The PDK used here is IHP SG13G2 with a modified .lib file: the timing, capacitance and power values were changed, while the .lef, .gds and wire RC files are unchanged. All results below are for the modified .lib, and differ from what the original PDK gives.

**src/rtl/vc_dest_arbiter.sv**
```systemverilog
`default_nettype none
// ============================================================================
// Module   : vc_dest_arbiter
// Purpose  : Drains VC0/VC1 FIFOs into D0/D1 with VC0 priority, a VC0 burst
//            limit, destination backpressure and the RESET/INIT/IDLE/ACTIVE/
//            ERROR controller that also holds the latched FIFO thresholds.
// Revision : 1.0 - initial release
// ============================================================================
module vc_dest_arbiter #(
    parameter int DATA_W        = 6,
    parameter int VC_UMB_W      = 4,
    parameter int D_UMB_W       = 2,
    parameter int VC_UMB_RST    = 12,
    parameter int D_UMB_RST     = 3,
    parameter int MAX_VC0_BURST = 4
) (
    input  logic                clk,
    input  logic                reset_L,
    input  logic                init,
    input  logic [VC_UMB_W-1:0] umbral_vc0,
    input  logic [VC_UMB_W-1:0] umbral_vc1,
    input  logic [D_UMB_W-1:0]  umbral_d0,
    input  logic [D_UMB_W-1:0]  umbral_d1,
    output logic [VC_UMB_W-1:0] umbral_vc0_q,
    output logic [VC_UMB_W-1:0] umbral_vc1_q,
    output logic [D_UMB_W-1:0]  umbral_d0_q,
    output logic [D_UMB_W-1:0]  umbral_d1_q,
    input  logic                vc0_empty,
    input  logic                vc1_empty,
    input  logic [DATA_W-1:0]   vc0_data,
    input  logic [DATA_W-1:0]   vc1_data,
    output logic                vc0_pop,
    output logic                vc1_pop,
    input  logic [D_UMB_W:0]    d0_count,
    input  logic [D_UMB_W:0]    d1_count,
    input  logic                d0_empty,
    input  logic                d1_empty,
    output logic                d0_push,
    output logic                d1_push,
    output logic [DATA_W-1:0]   d_data,
    input  logic [3:0]          err_in,
    output logic                active_out,
    output logic                idle_out,
    output logic                error_out
);

    localparam int c_BURST_W = $clog2(MAX_VC0_BURST + 1);
    localparam int c_LVL_W   = D_UMB_W + 2;

    typedef enum logic [2:0] {
        S_RESET  = 3'd0,
        S_INIT   = 3'd1,
        S_IDLE   = 3'd2,
        S_ACTIVE = 3'd3,
        S_ERROR  = 3'd4
    } state_t;

    state_t                r_state;
    state_t                w_next;
    logic [c_BURST_W-1:0]  r_burst;
    logic [c_BURST_W-1:0]  w_burst_nxt;
    logic                  r_d0_push;
    logic                  r_d1_push;
    logic [DATA_W-1:0]     r_d_data;
    logic                  r_active;
    logic                  r_idle;
    logic                  r_error;
    logic [VC_UMB_W-1:0]   r_umb_vc0;
    logic [VC_UMB_W-1:0]   r_umb_vc1;
    logic [D_UMB_W-1:0]    r_umb_d0;
    logic [D_UMB_W-1:0]    r_umb_d1;

    logic                  w_err;
    logic                  w_pend;
    logic                  w_room0;
    logic                  w_room1;
    logic                  w_elig0;
    logic                  w_elig1;
    logic                  w_grant_en;
    logic                  w_grant0;
    logic                  w_grant1;
    logic [c_LVL_W-1:0]    w_lvl0;
    logic [c_LVL_W-1:0]    w_lvl1;

    assign w_err  = |err_in;
    assign w_pend = r_d0_push | r_d1_push;

    // The word already in flight to a destination counts against its room.
    assign w_lvl0  = c_LVL_W'(d0_count) + c_LVL_W'(r_d0_push);
    assign w_lvl1  = c_LVL_W'(d1_count) + c_LVL_W'(r_d1_push);
    assign w_room0 = w_lvl0 < c_LVL_W'(r_umb_d0);
    assign w_room1 = w_lvl1 < c_LVL_W'(r_umb_d1);

    assign w_elig0 = !vc0_empty && (vc0_data[DATA_W-2] ? w_room1 : w_room0);
    assign w_elig1 = !vc1_empty && (vc1_data[DATA_W-2] ? w_room1 : w_room0);

    // No new grants while leaving ACTIVE, so no popped word is ever dropped.
    assign w_grant_en = reset_L && (r_state == S_ACTIVE) && !w_err && !init;

    always_comb begin
        w_grant0    = 1'b0;
        w_grant1    = 1'b0;
        w_burst_nxt = r_burst;
        if (w_grant_en) begin
            if (w_elig1 && (r_burst == c_BURST_W'(MAX_VC0_BURST))) begin
                w_grant1    = 1'b1;
                w_burst_nxt = '0;
            end else if (w_elig0) begin
                w_grant0    = 1'b1;
                w_burst_nxt = w_elig1 ? r_burst + c_BURST_W'(1) : '0;
            end else if (w_elig1) begin
                w_grant1    = 1'b1;
                w_burst_nxt = '0;
            end else begin
                w_burst_nxt = '0;
            end
        end
    end

    always_comb begin
        w_next = r_state;
        case (r_state)
            S_RESET:  w_next = S_INIT;
            S_INIT:   if (!init) w_next = S_IDLE;
            S_IDLE: begin
                if (w_err)                        w_next = S_ERROR;
                else if (init)                    w_next = S_INIT;
                else if (!vc0_empty || !vc1_empty) w_next = S_ACTIVE;
            end
            S_ACTIVE: begin
                if (w_err)
                    w_next = S_ERROR;
                else if (init && !w_pend)
                    w_next = S_INIT;
                else if (vc0_empty && vc1_empty && d0_empty && d1_empty && !w_pend)
                    w_next = S_IDLE;
            end
            S_ERROR:  w_next = S_ERROR;
            default:  w_next = S_RESET;
        endcase
    end

    always_ff @(posedge clk) begin
        if (!reset_L) begin
            r_state   <= S_RESET;
            r_burst   <= '0;
            r_d0_push <= 1'b0;
            r_d1_push <= 1'b0;
            r_d_data  <= '0;
            r_active  <= 1'b0;
            r_idle    <= 1'b0;
            r_error   <= 1'b0;
            r_umb_vc0 <= VC_UMB_W'(VC_UMB_RST);
            r_umb_vc1 <= VC_UMB_W'(VC_UMB_RST);
            r_umb_d0  <= D_UMB_W'(D_UMB_RST);
            r_umb_d1  <= D_UMB_W'(D_UMB_RST);
        end else begin
            r_state   <= w_next;
            r_burst   <= w_burst_nxt;
            r_d0_push <= (w_grant0 && !vc0_data[DATA_W-2]) || (w_grant1 && !vc1_data[DATA_W-2]);
            r_d1_push <= (w_grant0 &&  vc0_data[DATA_W-2]) || (w_grant1 &&  vc1_data[DATA_W-2]);
            if (w_grant0)
                r_d_data <= vc0_data;
            else if (w_grant1)
                r_d_data <= vc1_data;
            r_active  <= (w_next == S_ACTIVE);
            r_idle    <= (w_next == S_IDLE);
            r_error   <= (w_next == S_ERROR);
            if (r_state == S_INIT) begin
                r_umb_vc0 <= umbral_vc0;
                r_umb_vc1 <= umbral_vc1;
                r_umb_d0  <= umbral_d0;
                r_umb_d1  <= umbral_d1;
            end
        end
    end

    assign vc0_pop      = w_grant0;
    assign vc1_pop      = w_grant1;
    assign d0_push      = r_d0_push;
    assign d1_push      = r_d1_push;
    assign d_data       = r_d_data;
    assign active_out   = r_active;
    assign idle_out     = r_idle;
    assign error_out    = r_error;
    assign umbral_vc0_q = r_umb_vc0;
    assign umbral_vc1_q = r_umb_vc1;
    assign umbral_d0_q  = r_umb_d0;
    assign umbral_d1_q  = r_umb_d1;

endmodule
`default_nettype wire

```
**config.mk**
```make
export PLATFORM = ihp-sg13g2
export DESIGN_NAME = vc_dest_arbiter
export DESIGN_NICKNAME = d
export VERILOG_FILES = /design/src/rtl/vc_dest_arbiter.sv
export SDC_FILE = /design/constraint.sdc
export NUM_CORES = 1
export LEC_CHECK = 0
export BUFFER_PORTS_ARGS = -buffer_cell sg13g2_buf_4
export CAP_MARGIN = 20
export CORE_ASPECT_RATIO = 0.75
export CORE_UTILIZATION = 25
export DETAILED_ROUTE_END_ITERATION = 6
export LIB_FILES = /design/modified/sg13g2_stdcell_typ_1p20V_25C.lib
export SLEW_MARGIN = 20
export SYNTH_ARGS = -nofsm -noshare
export SYNTH_HDL_FRONTEND = slang
export SYNTH_SLANG_ARGS = --single-unit
```
**constraint.sdc**
```tcl
create_clock -name clk -period 3.77 [get_ports clk]
set_input_delay 0.1885 -clock clk [delete_from_list [all_inputs] [get_ports clk]]
set_output_delay 0.1885 -clock clk [all_outputs]
set_load 0.01 [all_outputs]
```
**ihp-sg13g2_excerpts/config.mk**
```make
# From ihp-sg13g2/config.mk (excerpt)
# The design's config.mk overrides what is set with ?=.
export DONT_USE_CELLS += \
sg13g2_lgcp_1 \
sg13g2_sighold \
sg13g2_slgcp_1 \
sg13g2_dfrbp_2
export IO_PLACER_V ?= Metal2
export IO_PLACER_H ?= Metal3
export CORE_MARGIN ?= 17.5
export PLACE_DENSITY ?= 0.65
export MIN_ROUTING_LAYER    ?= Metal2
export MAX_ROUTING_LAYER    ?= Metal5
```
**ihp-sg13g2_excerpts/tech.lef**
```lef
# From ihp-sg13g2/lef/sg13g2_tech.lef (excerpt)
LAYER Metal2
  TYPE ROUTING ;
  DIRECTION VERTICAL ;
  PITCH 0.48 ;
  WIDTH 0.20 ;
END Metal2
LAYER Metal3
  TYPE ROUTING ;
  DIRECTION HORIZONTAL ;
  PITCH 0.42 ;
  WIDTH 0.20 ;
END Metal3
LAYER Metal4
  TYPE ROUTING ;
  DIRECTION VERTICAL ;
  PITCH 0.48 ;
  WIDTH 0.20 ;
END Metal4
LAYER Metal5
  TYPE ROUTING ;
  DIRECTION HORIZONTAL ;
  PITCH 0.42 ;
  WIDTH 0.20 ;
END Metal5
# From ihp-sg13g2/lef/sg13g2_stdcell.lef (excerpt)
SITE CoreSite
  CLASS CORE ;
  SIZE 0.48 BY 3.78 ;
END CoreSite
```
**ihp-sg13g2_excerpts/setRC.tcl**
```tcl
# From ihp-sg13g2/setRC.tcl (excerpt)
# kohm/um and pF/um, for estimates until the routed wires are extracted.
set_layer_rc -layer Metal2 -resistance 2.53519E-03 -capacitance 1.69121E-04
set_layer_rc -layer Metal3 -resistance 1.54329E-03 -capacitance 1.82832E-04
set_layer_rc -layer Metal4 -resistance 6.31424E-04 -capacitance 1.66454E-04
set_layer_rc -layer Metal5 -resistance 6.84051E-04 -capacitance 8.57431E-05
set_wire_rc -signal -resistance 2.07259E-03 -capacitance 1.73072E-04
set_wire_rc -clock -resistance 2.48603E-03 -capacitance 1.44812E-04
```
**ihp-sg13g2_excerpts/modified/cells.lib**
```liberty
/* modified .lib: these are not the original PDK's values */
/* An excerpt, not the whole library; the values are the modified ones that the flow read. It holds,
   for a selection of cell families, the type with the most total area after synthesis (run 1). Some
   cells of the worst setup path after synthesis (run 1) are included. Some of that path's arcs have
   their delay table, with only the index points near the path's slews and loads. Further tables are
   examples, with their first few index points only. Everything else is left out. */
/* /design/modified/sg13g2_stdcell_typ_1p20V_25C.lib (modified) */
library (sg13g2_stdcell_typ_1p20V_25C) {
  delay_model : table_lookup;
  capacitive_load_unit (1,pf);
  leakage_power_unit : "1pW";
  time_unit : "1ns";
  voltage_unit : "1V";
  nom_voltage : 1.2;
  power_lut_template (POWER_7x7ds1) {
    variable_1 : input_transition_time;
    variable_2 : total_output_net_capacitance;
  }
  lu_table_template (TIMING_DELAY_7x7ds1) {
    variable_1 : input_net_transition;
    variable_2 : total_output_net_capacitance;
  }
  power_lut_template (passive_POWER_7x1ds1) {
    variable_1 : input_transition_time;
  }
  cell (sg13g2_a21oi_2) {
    area : 14.5152;
    pin (Y) {
      direction : "output";
      function : "!((A1*A2)+B1)";
      timing () {
        related_pin : "A1";
        timing_sense : negative_unate;
        timing_type : combinational;
        cell_rise (TIMING_DELAY_7x7ds1) {
          index_1 ("0.0186, 0.0966");
          index_2 ("0.001, 0.0468");
          values ( \
            "0.0572035, 0.239217", \
            "0.0901792, 0.282597" \
          );
        }
      }
    }
    pin (A1) {
      direction : "input";
      capacitance : 0.00511548;
      rise_capacitance : 0.00506714;
      fall_capacitance : 0.0051638;
    }
    pin (A2) {
      direction : "input";
      capacitance : 0.00535065;
      rise_capacitance : 0.0054308;
      fall_capacitance : 0.0052705;
    }
    pin (B1) {
      direction : "input";
      capacitance : 0.0049633;
      rise_capacitance : 0.00508785;
      fall_capacitance : 0.00483873;
    }
  }
  cell (sg13g2_a221oi_1) {
    area : 14.5152;
    cell_leakage_power : 213.106;
    pin (Y) {
      direction : "output";
      function : "!((A1*A2)+(B1*B2)+C1)";
      internal_power () {
        related_pin : "C1";
        rise_power (POWER_7x7ds1) {
          index_1 ("0.0186, 0.0966");
          index_2 ("0.001, 0.0234");
          values ( \
            "0.00546346, 0.00592154", \
            "0.00525341, 0.00557119" \
          );
        }
      }
    }
    pin (A1) {
      direction : "input";
      capacitance : 0.00261056;
      rise_capacitance : 0.0025883;
      fall_capacitance : 0.00263283;
    }
    pin (A2) {
      direction : "input";
      capacitance : 0.00264217;
      rise_capacitance : 0.00268467;
      fall_capacitance : 0.00259969;
    }
    pin (B1) {
      direction : "input";
      capacitance : 0.00257359;
      rise_capacitance : 0.00256626;
      fall_capacitance : 0.00258091;
    }
    pin (B2) {
      direction : "input";
      capacitance : 0.00265812;
      rise_capacitance : 0.00271502;
      fall_capacitance : 0.00260123;
    }
    pin (C1) {
      direction : "input";
      capacitance : 0.00251319;
      rise_capacitance : 0.00258137;
      fall_capacitance : 0.00244502;
    }
  }
  cell (sg13g2_and2_1) {
    area : 9.072;
    cell_leakage_power : 127.977;
    pin (X) {
      direction : "output";
      function : "(A*B)";
    }
    pin (A) {
      direction : "input";
      capacitance : 0.00226288;
      rise_capacitance : 0.00226449;
      fall_capacitance : 0.00226126;
    }
    pin (B) {
      direction : "input";
      capacitance : 0.00225715;
      rise_capacitance : 0.00230465;
      fall_capacitance : 0.00220964;
    }
  }
  cell (sg13g2_and4_1) {
    area : 14.5152;
    pin (X) {
      direction : "output";
      function : "(A*B*C*D)";
      timing () {
        related_pin : "B";
        timing_sense : positive_unate;
        timing_type : combinational;
        cell_rise (TIMING_DELAY_7x7ds1) {
          index_1 ("0.174, 0.3294");
          index_2 ("0.001, 0.0234, 0.039");
          values ( \
            "0.252784, 0.371728, 0.4356", \
            "0.303922, 0.426997, 0.491361" \
          );
        }
      }
    }
    pin (A) {
      direction : "input";
      capacitance : 0.0021091;
      rise_capacitance : 0.0020972;
      fall_capacitance : 0.00212099;
    }
    pin (B) {
      direction : "input";
      capacitance : 0.00222125;
      rise_capacitance : 0.00225193;
      fall_capacitance : 0.00219057;
    }
    pin (C) {
      direction : "input";
      capacitance : 0.00221716;
      rise_capacitance : 0.00225612;
      fall_capacitance : 0.00217819;
    }
    pin (D) {
      direction : "input";
      capacitance : 0.00222424;
      rise_capacitance : 0.00227161;
      fall_capacitance : 0.00217687;
    }
  }
  cell (sg13g2_buf_8) {
    area : 23.5872;
    cell_leakage_power : 1136.01;
    pin (X) {
      direction : "output";
      function : "A";
      timing () {
        related_pin : "A";
        timing_sense : positive_unate;
        timing_type : combinational;
        cell_rise (TIMING_DELAY_7x7ds1) {
          index_1 ("0.0186, 0.0966");
          index_2 ("0.001, 0.1872");
          values ( \
            "0.0726315, 0.167324", \
            "0.121782, 0.218004" \
          );
        }
      }
    }
    pin (A) {
      direction : "input";
      capacitance : 0.00642433;
      rise_capacitance : 0.00653164;
      fall_capacitance : 0.00631704;
    }
  }
  cell (sg13g2_dfrbpq_1) {
    area : 48.9888;
    cell_leakage_power : 730.038;
    pin (Q) {
      direction : "output";
      function : "IQ";
      timing () {
        related_pin : "CLK";
        timing_sense : non_unate;
        timing_type : rising_edge;
        cell_rise (TIMING_DELAY_7x7ds1) {
          index_1 ("0.0186, 0.0966, 0.174");
          index_2 ("0.001, 0.0234");
          values ( \
            "0.142244, 0.201616", \
            "0.176434, 0.236329", \
            "0.199792, 0.259578" \
          );
        }
      }
    }
    pin (CLK) {
      direction : "input";
      capacitance : 0.00188338;
      rise_capacitance : 0.00201916;
      fall_capacitance : 0.00172498;
      internal_power () {
        rise_power (passive_POWER_7x1ds1) {
          index_1 ("0.0186, 0.0966");
          values ( \
            "0.00983165, 0.00948784" \
          );
        }
      }
    }
    pin (D) {
      direction : "input";
      capacitance : 0.000965342;
      rise_capacitance : 0.00095848;
      fall_capacitance : 0.00097221;
    }
    pin (RESET_B) {
      direction : "input";
      capacitance : 0.00345893;
      rise_capacitance : 0.00346568;
      fall_capacitance : 0.0034533;
    }
    ff (IQ,IQN) {
      clear : "RESET_B'";
      clocked_on : "CLK";
      next_state : "D";
    }
  }
  cell (sg13g2_inv_1) {
    area : 5.4432;
    cell_leakage_power : 98.915;
    pin (Y) {
      direction : "output";
      function : "!(A)";
      timing () {
        related_pin : "A";
        timing_sense : negative_unate;
        timing_type : combinational;
        cell_rise (TIMING_DELAY_7x7ds1) {
          index_1 ("0.0186, 0.0966");
          index_2 ("0.001, 0.0234");
          values ( \
            "0.0304358, 0.125647", \
            "0.0589534, 0.188521" \
          );
        }
      }
    }
    pin (A) {
      direction : "input";
      capacitance : 0.00260938;
      rise_capacitance : 0.00265647;
      fall_capacitance : 0.0025623;
    }
  }
  cell (sg13g2_mux2_1) {
    area : 18.144;
    cell_leakage_power : 256.193;
    pin (X) {
      direction : "output";
      function : "(!S*A0)+(S*A1)";
      timing () {
        related_pin : "A0";
        timing_sense : positive_unate;
        timing_type : combinational;
        cell_fall (TIMING_DELAY_7x7ds1) {
          index_1 ("0.0186, 0.0966, 0.174");
          index_2 ("0.001, 0.0234");
          values ( \
            "0.12051, 0.212804", \
            "0.159691, 0.253337", \
            "0.189374, 0.285832" \
          );
        }
      }
    }
    pin (A0) {
      direction : "input";
      capacitance : 0.00194638;
      rise_capacitance : 0.00197611;
      fall_capacitance : 0.00191666;
    }
    pin (A1) {
      direction : "input";
      capacitance : 0.00201923;
      rise_capacitance : 0.00204883;
      fall_capacitance : 0.00198962;
    }
    pin (S) {
      direction : "input";
      capacitance : 0.00353522;
      rise_capacitance : 0.00356761;
      fall_capacitance : 0.00350282;
    }
  }
  cell (sg13g2_nand2_1) {
    area : 7.2576;
    cell_leakage_power : 145.43;
    pin (Y) {
      direction : "output";
      function : "!(A*B)";
      internal_power () {
        related_pin : "B";
        rise_power (POWER_7x7ds1) {
          index_1 ("0.0186, 0.0966");
          index_2 ("0.001, 0.0234, 0.039");
          values ( \
            "0.00172634, 0.00185691, 0.00183506", \
            "0.00159133, 0.00173643, 0.00174103" \
          );
        }
      }
    }
    pin (A) {
      direction : "input";
      capacitance : 0.00199129;
      rise_capacitance : 0.00202007;
      fall_capacitance : 0.00196251;
    }
    pin (B) {
      direction : "input";
      capacitance : 0.0020549;
      rise_capacitance : 0.00213626;
      fall_capacitance : 0.00197354;
    }
  }
  cell (sg13g2_nand3_1) {
    area : 9.072;
    pin (Y) {
      direction : "output";
      function : "!(A*B*C)";
      timing () {
        related_pin : "C";
        timing_sense : negative_unate;
        timing_type : combinational;
        cell_fall (TIMING_DELAY_7x7ds1) {
          index_1 ("0.0186, 0.0966, 0.174");
          index_2 ("0.001, 0.0234, 0.039");
          values ( \
            "0.0822976, 0.277219, 0.411038", \
            "0.119366, 0.322219, 0.456755", \
            "0.14384, 0.360264, 0.496572" \
          );
        }
      }
    }
    pin (A) {
      direction : "input";
      capacitance : 0.00198704;
      rise_capacitance : 0.00201186;
      fall_capacitance : 0.00196222;
    }
    pin (B) {
      direction : "input";
      capacitance : 0.00207655;
      rise_capacitance : 0.00214929;
      fall_capacitance : 0.00200381;
    }
    pin (C) {
      direction : "input";
      capacitance : 0.00205563;
      rise_capacitance : 0.00213917;
      fall_capacitance : 0.00197208;
    }
  }
  cell (sg13g2_nor2b_1) {
    area : 9.072;
    cell_leakage_power : 135.468;
    pin (Y) {
      direction : "output";
      function : "!(A+!B_N)";
    }
    pin (A) {
      direction : "input";
      capacitance : 0.0020172;
      rise_capacitance : 0.00206819;
      fall_capacitance : 0.00196621;
    }
    pin (B_N) {
      direction : "input";
      capacitance : 0.00156349;
      rise_capacitance : 0.00158433;
      fall_capacitance : 0.00154266;
    }
  }
  cell (sg13g2_nor4_2) {
    area : 21.7728;
    pin (Y) {
      direction : "output";
      function : "!(A+B+C+D)";
      timing () {
        related_pin : "A";
        timing_sense : negative_unate;
        timing_type : combinational;
        cell_rise (TIMING_DELAY_7x7ds1) {
          index_1 ("0.0186, 0.0966");
          index_2 ("0.001, 0.0468");
          values ( \
            "0.132333, 0.459476", \
            "0.162625, 0.490423" \
          );
        }
      }
    }
    pin (A) {
      direction : "input";
      capacitance : 0.00397363;
      rise_capacitance : 0.00392772;
      fall_capacitance : 0.00401953;
    }
    pin (B) {
      direction : "input";
      capacitance : 0.00394484;
      rise_capacitance : 0.00393287;
      fall_capacitance : 0.0039568;
    }
    pin (C) {
      direction : "input";
      capacitance : 0.00391372;
      rise_capacitance : 0.0039331;
      fall_capacitance : 0.00389434;
    }
    pin (D) {
      direction : "input";
      capacitance : 0.00381844;
      rise_capacitance : 0.00394589;
      fall_capacitance : 0.00369099;
    }
  }
  cell (sg13g2_o21ai_1) {
    area : 9.072;
    cell_leakage_power : 151.968;
    pin (Y) {
      direction : "output";
      function : "!((A1+A2)*B1)";
      timing () {
        related_pin : "A1";
        timing_sense : negative_unate;
        timing_type : combinational;
        cell_rise (TIMING_DELAY_7x7ds1) {
          index_1 ("0.0186, 0.0966, 0.174");
          index_2 ("0.001, 0.0234, 0.039");
          values ( \
            "0.0554784, 0.18561, 0.274717", \
            "0.0791391, 0.212507, 0.301848", \
            "0.0945237, 0.235525, 0.325193" \
          );
        }
      }
    }
    pin (A1) {
      direction : "input";
      capacitance : 0.00296696;
      rise_capacitance : 0.00304848;
      fall_capacitance : 0.00288545;
    }
    pin (A2) {
      direction : "input";
      capacitance : 0.00293973;
      rise_capacitance : 0.00310424;
      fall_capacitance : 0.00277522;
    }
    pin (B1) {
      direction : "input";
      capacitance : 0.00282447;
      rise_capacitance : 0.00290367;
      fall_capacitance : 0.00274528;
    }
  }
  cell (sg13g2_or3_1) {
    area : 12.7008;
    cell_leakage_power : 204.831;
    pin (X) {
      direction : "output";
      function : "(A+B+C)";
      timing () {
        related_pin : "C";
        timing_sense : positive_unate;
        timing_type : combinational;
        cell_fall (TIMING_DELAY_7x7ds1) {
          index_1 ("0.0186, 0.0966");
          index_2 ("0.001, 0.0234");
          values ( \
            "0.130662, 0.217338", \
            "0.163914, 0.251344" \
          );
        }
      }
    }
    pin (A) {
      direction : "input";
      capacitance : 0.00236075;
      rise_capacitance : 0.00237038;
      fall_capacitance : 0.00235113;
    }
    pin (B) {
      direction : "input";
      capacitance : 0.00230014;
      rise_capacitance : 0.00233359;
      fall_capacitance : 0.0022667;
    }
    pin (C) {
      direction : "input";
      capacitance : 0.0021868;
      rise_capacitance : 0.00227444;
      fall_capacitance : 0.00209917;
    }
  }
  cell (sg13g2_tiehi) {
    area : 7.2576;
    cell_leakage_power : 60.9694;
    pin (L_HI) {
      direction : "output";
      function : "1";
    }
  }
  cell (sg13g2_xnor2_1) {
    area : 14.5152;
    cell_leakage_power : 222.034;
    pin (Y) {
      direction : "output";
      function : "!(A^B)";
      timing () {
        related_pin : "A";
        timing_sense : non_unate;
        timing_type : combinational;
        cell_rise (TIMING_DELAY_7x7ds1) {
          index_1 ("0.0186, 0.0966");
          index_2 ("0.001, 0.0234");
          values ( \
            "0.0440608, 0.150996", \
            "0.0663696, 0.177052" \
          );
        }
      }
    }
    pin (A) {
      direction : "input";
      capacitance : 0.00382282;
      rise_capacitance : 0.00384539;
      fall_capacitance : 0.00380025;
    }
    pin (B) {
      direction : "input";
      capacitance : 0.00346005;
      rise_capacitance : 0.00347453;
      fall_capacitance : 0.00344557;
    }
  }
}
```
(results with the modified .lib)
# ---- The excerpt's cells in the synthesized netlist (run 1)
# cell_type n total_area_um2
set synth_cells_by_type {}
lappend synth_cells_by_type {dfrbpq_1 28 1371.7}
lappend synth_cells_by_type {nand2_1 35 254.0}
lappend synth_cells_by_type {a221oi_1 14 203.2}
lappend synth_cells_by_type {nand3_1 13 117.9}
lappend synth_cells_by_type {o21ai_1 10 90.7}
lappend synth_cells_by_type {buf_8 3 70.8}
lappend synth_cells_by_type {inv_1 13 70.8}
lappend synth_cells_by_type {nor2b_1 7 63.5}
lappend synth_cells_by_type {or3_1 4 50.8}
lappend synth_cells_by_type {and2_1 5 45.4}
lappend synth_cells_by_type {a21oi_2 2 29.0}
lappend synth_cells_by_type {nor4_2 1 21.8}
lappend synth_cells_by_type {mux2_1 1 18.1}
lappend synth_cells_by_type {and4_1 1 14.5}
lappend synth_cells_by_type {xnor2_1 1 14.5}
lappend synth_cells_by_type {tiehi 1 7.3}
lappend synth_cells_by_type {{types not in the excerpt (16)} 65 665.7}
lappend synth_cells_by_type {total 204 3109.7}

# ---- Slew, load and delay along the worst setup path after synthesis (run 1)
# Ideal clock, no wire load.
dict set report synth_path_start {
  path_kind {input port to flip-flop}
  input_arrival_ns 0.1885
}
# cell_type pins edge_in_out in_slew_ns output_load_pF arc_delay_ns
set synth_path_arcs {}
lappend synth_path_arcs {nor4_2 {A -> Y} {fall -> rise} 0.0000 0.0112 0.1981}
lappend synth_path_arcs {and4_1 {B -> X} {rise -> rise} 0.1837 0.0065 0.2854}
lappend synth_path_arcs {buf_8 {A -> X} {rise -> rise} 0.0766 0.0311 0.1247}
lappend synth_path_arcs {nand3_1 {C -> Y} {rise -> fall} 0.0408 0.0019 0.1009}
lappend synth_path_arcs {mux2_1 {A0 -> X} {fall -> fall} 0.0728 0.0021 0.1523}
lappend synth_path_arcs {or3_1 {C -> X} {fall -> fall} 0.0419 0.0052 0.1567}
lappend synth_path_arcs {a21oi_2 {A1 -> Y} {fall -> rise} 0.0474 0.0010 0.0692}
dict set report synth_path_end {
  arrival_time_ns 1.2759
  required_ns 3.6518
  slack_ns 2.3760
}

(results with the modified .lib)
==> impl_metrics.ini, run 1 <==
[sta]
fin_tns_setup_ns = 0
skew_ns = 0.0113
drv_fanout = 0
finalCritPeriodShare_pct = 50.3
hold_viol_final = 0
worst_slew_pin_slew_ns = 0.533
period_needed_ns = 1.90
setup_viol = 0
hold_ws_ns = 0.145
slew_viol_final = 0
rsz0062_at_grt = no
fmax_mhz = 527
max_slew_margin_pct = 78.7

[floorplan]
std_cell_rows = 25
start_util_pct = 25.7
io_pins = 66
die_w_microns = 164
core_region_area_sq_um = 12100
tap_cells = 0
die_h_microns = 132
die_area_sq_um = 21600

[routing]
routed_via_density = 5.45
vias = 1619
metal3_length_microns = 3230
dr.max_layer_used = Metal4
initialDrtViolationCount = 73
drc = 0
firstDrtPassIters = 4
wl_metal4_microns = 31
routedLengthmetal2_microns = 3750
finalWirelength_microns = 7000
ant_nets = 0
wl_per_cell_microns = 23.6

[cts]
cts_buffer_depth = 2
post_cts.repair.setup_buffers = 0
htreeDepth = 2
cts_buffers = 5
cts_tree = built
path_clk_slew_ns = 0.07
cts.sinks = 28
holdBufCountCts = 0
ctsRootBufferMaster = buf_4
clk_latency_ns = 0.25
cts_resized = 0

[critical_path]
regToRegSetupSlack_ns = 1.89
critPathMaxStageDelay_ns = 0.28
crit_chain = nand2_1 -> a22oi_1 -> a21o_2 -> a21oi_2 -> nor4_1 -> buf_4
setup.worst_path.start_class = register
endpoint_kind = primary output
path_class = register to primary output
crit_path_start = d1_push
critical_path.slowest_cell = nor4_1
r2r_start = d1_push
cp.arrival_ns = 1.71
crit_fanout = 7
cp.required_ns = 3.58

[run]
max_cap_violations = 0

[power]
comb_power_share_pct = 15.2
switching_power_mw = 0.0940
p_seq_share_pct = 67.3
p_int_mw = 0.456
ir_worst_vdd_mv = 0.879
switching_share_pct = 17.1
pwr_density_cell_nw_per_um2 = 131
clockPowerShare_pct = 17.5
p_leak_nw = 569

[worst_hold_path]
hold_path.class = input port to register
min_from = reset_L

[synth]
synth_area_leaders = dfrbpq_1 44%, nand2_1 8.2%, a221oi_1 6.5%
synthCells = 204
syn_area_sq_um = 3110
synth.largest_area_cell = dfrbpq_1
ys_seq_elements = 28
synth_top_area_share_pct = 44.1
yosysSeqAreaShare_pct = 44.1
avgSynthCellArea_sq_um = 15.2
synthFlopType = dfrbpq_1
yosysUniqueCellTypes = 32
ys_warn_count = 1

[cells_and_area]
antenna_cells = 0
drive_above_1_share_pct = 27.3
seqCellArea_sq_um = 1370
multi_input_area_sq_um = 1480
fillCellCount = 790
design_area_sq_um = 4210
areaGrowthSynthToFinish_pct = 35.4
nets = 340

[global_route]
first_global_vias = 1762
grt_max_degree = 9
grt_pass1_wl_microns = 10900
grtUsageTotal_pct = 4.46
antenna_found_initial = 0
overflow = 0

[place]
portBuffers = 65
place_area_sq_um = 4140
gp_congestion = 0.512
hpwl_microns = 5910

[run_status]
status = finished clean
state kept, by name, summed over array words and instances, names as in the netlist:
signal	cells
d0_push	1
d_data	6
idle_out	1
r_state	3
r_burst	3
d1_push	1
umbral_vc1_q	4
umbral_d0_q	2
umbral_d1_q	2
active_out	1
umbral_vc0_q	4
cells in the final DEF, fill, tap and decap left out, types with 6 or more instances in the layout:
cell	netlist	final
buf_4	4	70
nand2_1	35	35
dfrbpq_1	28	28
tiehi	1	28
a21oi_1	19	19
a221oi_1	14	14
nand3_1	13	13
inv_1	13	13
o21ai_1	10	10
buf_1	5	10
nor2b_1	7	7
nor2_1	6	6
nand2_2	6	6
final timing paths:
path / to / cells after the start
setup / recovery: vc0_pop / 6
hold reg to reg: umbral_vc0_q[0] / 2
setup reg to reg: d_data[2] / 7
hold / removal: r_state[0] / 2
kinds of logic (layout without fill, tap and decap cells):
family,after synthesis,in the layout,share of synthesized area [%]
xor+xnor,1,1,0.467
other cells,1,28,0.233
compound gates,56,56,20.3
simple gates,90,90,26.1
buf+inv,27,93,8.17
flops,28,28,44.1
mux,1,1,0.583
synth_stat cells, types with 3 or more instances:
master and number:
a21o_1 5, nand3_1 13, o21ai_1 10, buf_4 4
a21oi_1 19, nor2_1 6, nor2b_1 7, inv_1 13
a221oi_1 14, buf_1 5, nand2_1 35, nand2_2 6
or3_1 4, dfrbpq_1 28, buf_8 3, a22oi_1 4
and2_1 5
routing by layer:
metal | GRT usage, % | vias up
Metal5 | 0 | -
Metal4 | 0 | 0
Metal3 | 7.50 | 6
Metal2 | 10.6 | 716
Metal1 | - | 897
area by class of cell:
cell class / count / area share (%)
clock buffers: 5 / 1.72
multi-input cells: 148 / 35.1
tie cells: 28 / 4.83
flip-flops and latches: 28 / 32.6
repair buffers: 75 / 24.1
inverters: 13 / 1.68
critical path, delay by kind of cell (launching register included):
family / cells / cell delay, ns
DFF: 1 / 0.21
AOI/OAI and AO/OA: 3 / 0.63
and+or+nand+nor: 2 / 0.37
buffers and inverters: 1 / 0.24
per-stage QoR:
step / util [%] / setup slack [ns] / total power, mW / std cells
2_1_floorplan: - / 2.38 / 0.415 / 231
3_3_place_gp: 34.2 / 1.74 / 0.460 / 292
3_5_place_dp: 34.2 / 1.65 / 0.461 / 292
4_1_cts: 34.8 / 1.81 / 0.558 / 297
5_1_grt: 34.8 / 1.63 / 0.579 / 297
6_report: 34.8 / 1.87 / 0.551 / 297
power groups by stage:
stage / clock [mW] / sequential (mW) / combinational, mW
after floorplan: 0 / 0.378 / 0.0372
after global placement: 0 / 0.377 / 0.0830
after detailed placement: 0 / 0.377 / 0.0840
after CTS: 0.104 / 0.370 / 0.0842
after global routing: 0.115 / 0.371 / 0.0936
final: 0.0963 / 0.371 / 0.0836
No activity file was read; power rests on OpenSTA's default activity.
==> run 2, diff against run 1 <==
==> constraint.sdc (replaced) <==
create_clock -name clk -period 1.63 [get_ports clk]
set_input_delay 0.0815 -clock clk [delete_from_list [all_inputs] [get_ports clk]]
set_output_delay 0.0815 -clock clk [all_outputs]
set_load 0.01 [all_outputs]
(results with the modified .lib)
==> impl_metrics.ini, run 2 (synthesis results as in run 1) <==
[run_status]
status = finished clean

[routing]
finalWirelength_microns = 7400
firstDrtPassIters = 4
routed_via_density = 5.40
ant_nets = 0
drc = 0
initialDrtViolationCount = 84
wl_per_cell_microns = 23.2
vias = 1724

[place]
place_area_sq_um = 4190
placed_cells = 299
dp_slack_ns = -0.0217
gp_congestion = 0.521
portBuffers = 65
hpwl_microns = 6060

[cells_and_area]
seqCellArea_sq_um = 1380
layout_commonest_cell = buf_4
fillCellCount = 801
multi_input_area_sq_um = 1520
drive_above_1_share_pct = 32.9
antenna_cells = 0
nets = 362
areaGrowthSynthToFinish_pct = 42.9
final_core_util_pct = 36.7
largest_reg_flops = 6
design_area_sq_um = 4450
fin_cells = 319
final_cell_mix = 70 x buf_4, 34 x nand2_1, 28 x tiehi, 26 x buf_1, 22 x dfrbpq_1

[critical_path]
setup.worst_path.start_class = register
crit_fanout = 5
critPathMaxStageDelay_ns = 0.26
crit_chain = nor2b_1 -> a22oi_1 -> a21o_2 -> nand2_2 -> a221oi_1 -> buf_4
endpoint_kind = primary output
cp_top_family = compound AO/OA/AOI/OAI gates
cp.arrival_ns = 1.49
path_class = register to primary output
worst-path-buf-inv = 1
cp.required_ns = 1.55
critical_path.slowest_cell = a21o_2

[floorplan]
tap_cells = 0
die_area_sq_um = 21600
start_util_pct = 25.7
core_region_area_sq_um = 12100
die_w_microns = 164
io_pins = 66
std_cell_rows = 25
die_h_microns = 132

[global_route]
antenna_found_initial = 0
grt_max_degree = 9
grtUsageTotal_pct = 4.73
first_global_vias = 1808
overflow = 0
grt_pass1_wl_microns = 11500

[sta]
fin_ws_ns = 0.0583
hold_viol_final = 0
fmax_mhz = 636
setup_viol = 0
rsz0062_at_grt = yes
finalCritPeriodShare_pct = 96.4
drv_fanout = 0
skew_ns = 0.00771
fin_tns_setup_ns = 0
slew_viol_final = 0
period_needed_ns = 1.57
worst_slew_pin_slew_ns = 0.227
max_slew_margin_pct = 91.0
hold_ws_ns = 0.0375

[power]
switching_power_mw = 0.227
total_power_mw = 1.30
p_int_mw = 1.07
pwr_density_cell_nw_per_um2 = 292
switching_share_pct = 17.5
clockPowerShare_pct = 17.5
comb_power_share_pct = 16.3
p_leak_nw = 556
p_seq_share_pct = 66.2
ir_worst_vdd_mv = 4.69

[cts]
cts_buffers = 5
cts_buffer_depth = 2
clk_latency_ns = 0.25
ctsRootBufferMaster = buf_4
cts_tree = built
cts.sinks = 28
holdBufCountCts = 0
path_clk_slew_ns = 0.06
htreeDepth = 2

[run]
max_cap_violations = 0

[worst_hold_path]
hold_path.class = input port to register
==> run 2: repair_timing <==
action / CTS / global route
pin swaps: 9 / 15
setup buffers: 8 / 8
endpoints found under the setup margin: 6 / 13
gates resized for setup: 7 / 16
==> run 2: path summary, 6_finish.rpt <==
path         slack [ns]  cells past startpoint       startpoint              end
max                0.06                      6   umbral_d1_q[1]          vc1_pop
max reg2reg        0.08                      7   umbral_d1_q[1]        d_data[1]
min reg2reg        0.31                      2  umbral_vc0_q[0]  umbral_vc0_q[0]
min                0.04                      2          reset_L       r_state[0]
==> run 2: layer usage <==
layer	up-vias	GRT usage, %	routed length (microns)
Metal1	943	-	-
Metal2	738	11.9	3970
Metal3	39	7.43	3210
Metal4	4	0.0837	181
Metal5	-	0	32
==> run 2: area by class of cell <==
class                           instances  share of cell area, %
Multi-Input combinational cell        148                   34.1
Sequential cell                        28                   31.1
Timing Repair Buffer                   97                   27.0
Tie cell                               28                   4.57
Clock buffer                            5                   1.63
Inverter                               13                   1.59
==> run 2: power groups by stage <==
| stage | Sequential, mW | Combinational (mW) | Clock [mW] |
|---|---|---|---|
| finish | 0.860 | 0.212 | 0.227 |
| global placement | 0.871 | 0.196 | 0 |
| floorplan | 0.874 | 0.0860 | 0 |
| detailed placement | 0.872 | 0.198 | 0 |
| CTS | 0.858 | 0.202 | 0.241 |
| global route | 0.862 | 0.241 | 0.261 |
==> run 3, diff against run 2 <==
--- a/config.mk
+++ b/config.mk
@@ -11,6 +11,7 @@
 export CORE_UTILIZATION = 25
 export DETAILED_ROUTE_END_ITERATION = 6
 export LIB_FILES = /design/modified/sg13g2_stdcell_typ_1p20V_25C.lib
+export RECOVER_POWER = 50
 export SLEW_MARGIN = 20
 export SYNTH_ARGS = -nofsm -noshare
 export SYNTH_HDL_FRONTEND = slang
(results with the modified .lib)
==> impl_metrics.ini, run 3 (synthesis results as in run 1) <==
[power]
p_int_mw = 1.07
p_seq_share_pct = 66.5
pwr_density_cell_nw_per_um2 = 294
comb_power_share_pct = 16.0
switching_power_mw = 0.225
switching_share_pct = 17.4
p_leak_nw = 554
ir_worst_vdd_mv = 3.92
clockPowerShare_pct = 17.5

[floorplan]
start_util_pct = 25.7
tap_cells = 0
io_pins = 66
core_region_area_sq_um = 12100
std_cell_rows = 25
die_h_microns = 132
die_w_microns = 164
die_area_sq_um = 21600

[routing]
wl_metal4_microns = 173
metal3_length_microns = 3230
routedLengthmetal2_microns = 3980
firstDrtPassIters = 4
drc = 0
routed_via_density = 5.43
wl_per_cell_microns = 23.2
vias = 1732
ant_nets = 0
initialDrtViolationCount = 80
finalWirelength_microns = 7410

[critical_path]
cp_top_family = compound AO/OA/AOI/OAI gates
crit_chain = nor2b_1 -> a22oi_1 -> a21o_2 -> nand2_2 -> a221oi_1 -> buf_4
worst-path-buf-inv = 1
endpoint = vc1_pop
critPathMaxStageDelay_ns = 0.26
endpoint_kind = primary output
regToRegSetupSlack_ns = 0.08
cp.required_ns = 1.55
critical_path.slowest_cell = a21o_2
path_class = register to primary output
ff2ff_path_depth = 7
cp.depth = 6
crit_path_start = umbral_d1_q[1]
cp.arrival_ns = 1.49
setup.worst_path.start_class = register
r2r_end = d_data[1]
crit_fanout = 5
r2r_start = umbral_d1_q[1]

[sta]
fmax_mhz = 638
max_slew_margin_pct = 91.0
slew_viol_final = 0
hold_viol_final = 0
drv_fanout = 0
rsz0062_at_grt = yes
period_needed_ns = 1.57
skew_ns = 0.00758
fin_ws_ns = 0.0634
finalCritPeriodShare_pct = 96.1
worst_slew_pin_slew_ns = 0.226
setup_viol = 0

[global_route]
grt_pass1_wl_microns = 11500
grtUsageTotal_pct = 4.73
first_global_vias = 1808
overflow = 0
grt_max_degree = 9
antenna_found_initial = 0

[place]
dp_slack_ns = -0.0217
gp_congestion = 0.521
hpwl_microns = 6060
portBuffers = 65
placed_cells = 299

[cells_and_area]
multi_input_area_sq_um = 1520
fin_cells = 319
antenna_cells = 0
seqCellArea_sq_um = 1380
largest_reg_flops = 6
nets = 362
fillCellCount = 806
areaGrowthSynthToFinish_pct = 41.3
final_core_util_pct = 36.3
drive_above_1_share_pct = 28.5
final_cell_mix = 56 x buf_4, 34 x nand2_1, 33 x buf_1, 28 x tiehi, 22 x dfrbpq_1
layout_commonest_cell = buf_4

[cts]
htreeDepth = 2
cts.sinks = 28
cts_tree = built
path_clk_slew_ns = 0.06
cts_buffers = 5
ctsRootBufferMaster = buf_4
holdBufCountCts = 0
clk_latency_ns = 0.25
cts_buffer_depth = 2

[run_status]
status = finished clean

[worst_hold_path]
hold_path.class = input port to register

[run]
max_cap_violations = 0
[run 3: cell count changes in the layout (fill, tap and decap cells not counted)]
cell | before | now
buf_1 | 26 | 33
buf_4 | 70 | 56
dlygate4sd2_1 | 0 | 7
[run 3: what timing repair did]
item                       4_1_cts  5_1_grt
resized for setup                7       16
setup buffers                    8        8
pin swaps                        9       15
setup endpoints to repair        6       13
[run 3: area by class of cell]
cell class	count	area share, %
multi-input combinational	148	34.5
sequential	28	31.5
timing repair buffer	97	26.2
tie	28	4.62
clock buffer	5	1.65
inverter	13	1.61
[run 3: worst reg2reg max path, delay by kind of cell, from the launching register on]
family | cells | stage delay (ns)
compound gates | 5 | 0.95
flops | 1 | 0.19
buf+inv | 1 | 0.21
simple gates | 1 | 0.09
[run 3: worst min path at each step]
stage                startpoint  slack, ns  cells past startpoint         end
finish                  reset_L       0.04                      2  r_state[0]
floorplan           vc1_data[0]       0.20                      2   d_data[0]
detailed placement  vc1_data[3]       0.29                      3   d_data[3]
global route        vc1_data[0]       0.02                      3   d_data[0]
CTS                 vc1_data[3]       0.02                      3   d_data[3]
global placement    vc1_data[3]       0.29                      3   d_data[3]
[run 3: stage by stage]
step           total power, mW  hold slack [ns]  TNS, ns  area [sq um]
2_1_floorplan            0.960            0.203        0          3310
3_3_place_gp              1.07            0.292        0          4190
3_5_place_dp              1.07            0.292  -0.0217          4190
4_1_cts                   1.30           0.0191        0          4350
5_1_grt                   1.36           0.0163   -0.177          4390
6_report                  1.29           0.0375        0          4390
[run 3: power groups by stage]
| stage | registers [mW] | logic [mW] | clock network [mW] |
|---|---|---|---|
| after floorplan | 0.874 | 0.0860 | 0 |
| after global placement | 0.871 | 0.196 | 0 |
| after detailed placement | 0.872 | 0.198 | 0 |
| after CTS | 0.858 | 0.202 | 0.241 |
| after global routing | 0.862 | 0.235 | 0.261 |
| final | 0.859 | 0.207 | 0.227 |
[run 3: routing by layer]
layer   GRT usage, %  part of all wire (%)
Metal2          11.9                    54
Metal3          7.43                    44
Metal4        0.0837                   2.3
Metal5             0                  0.43
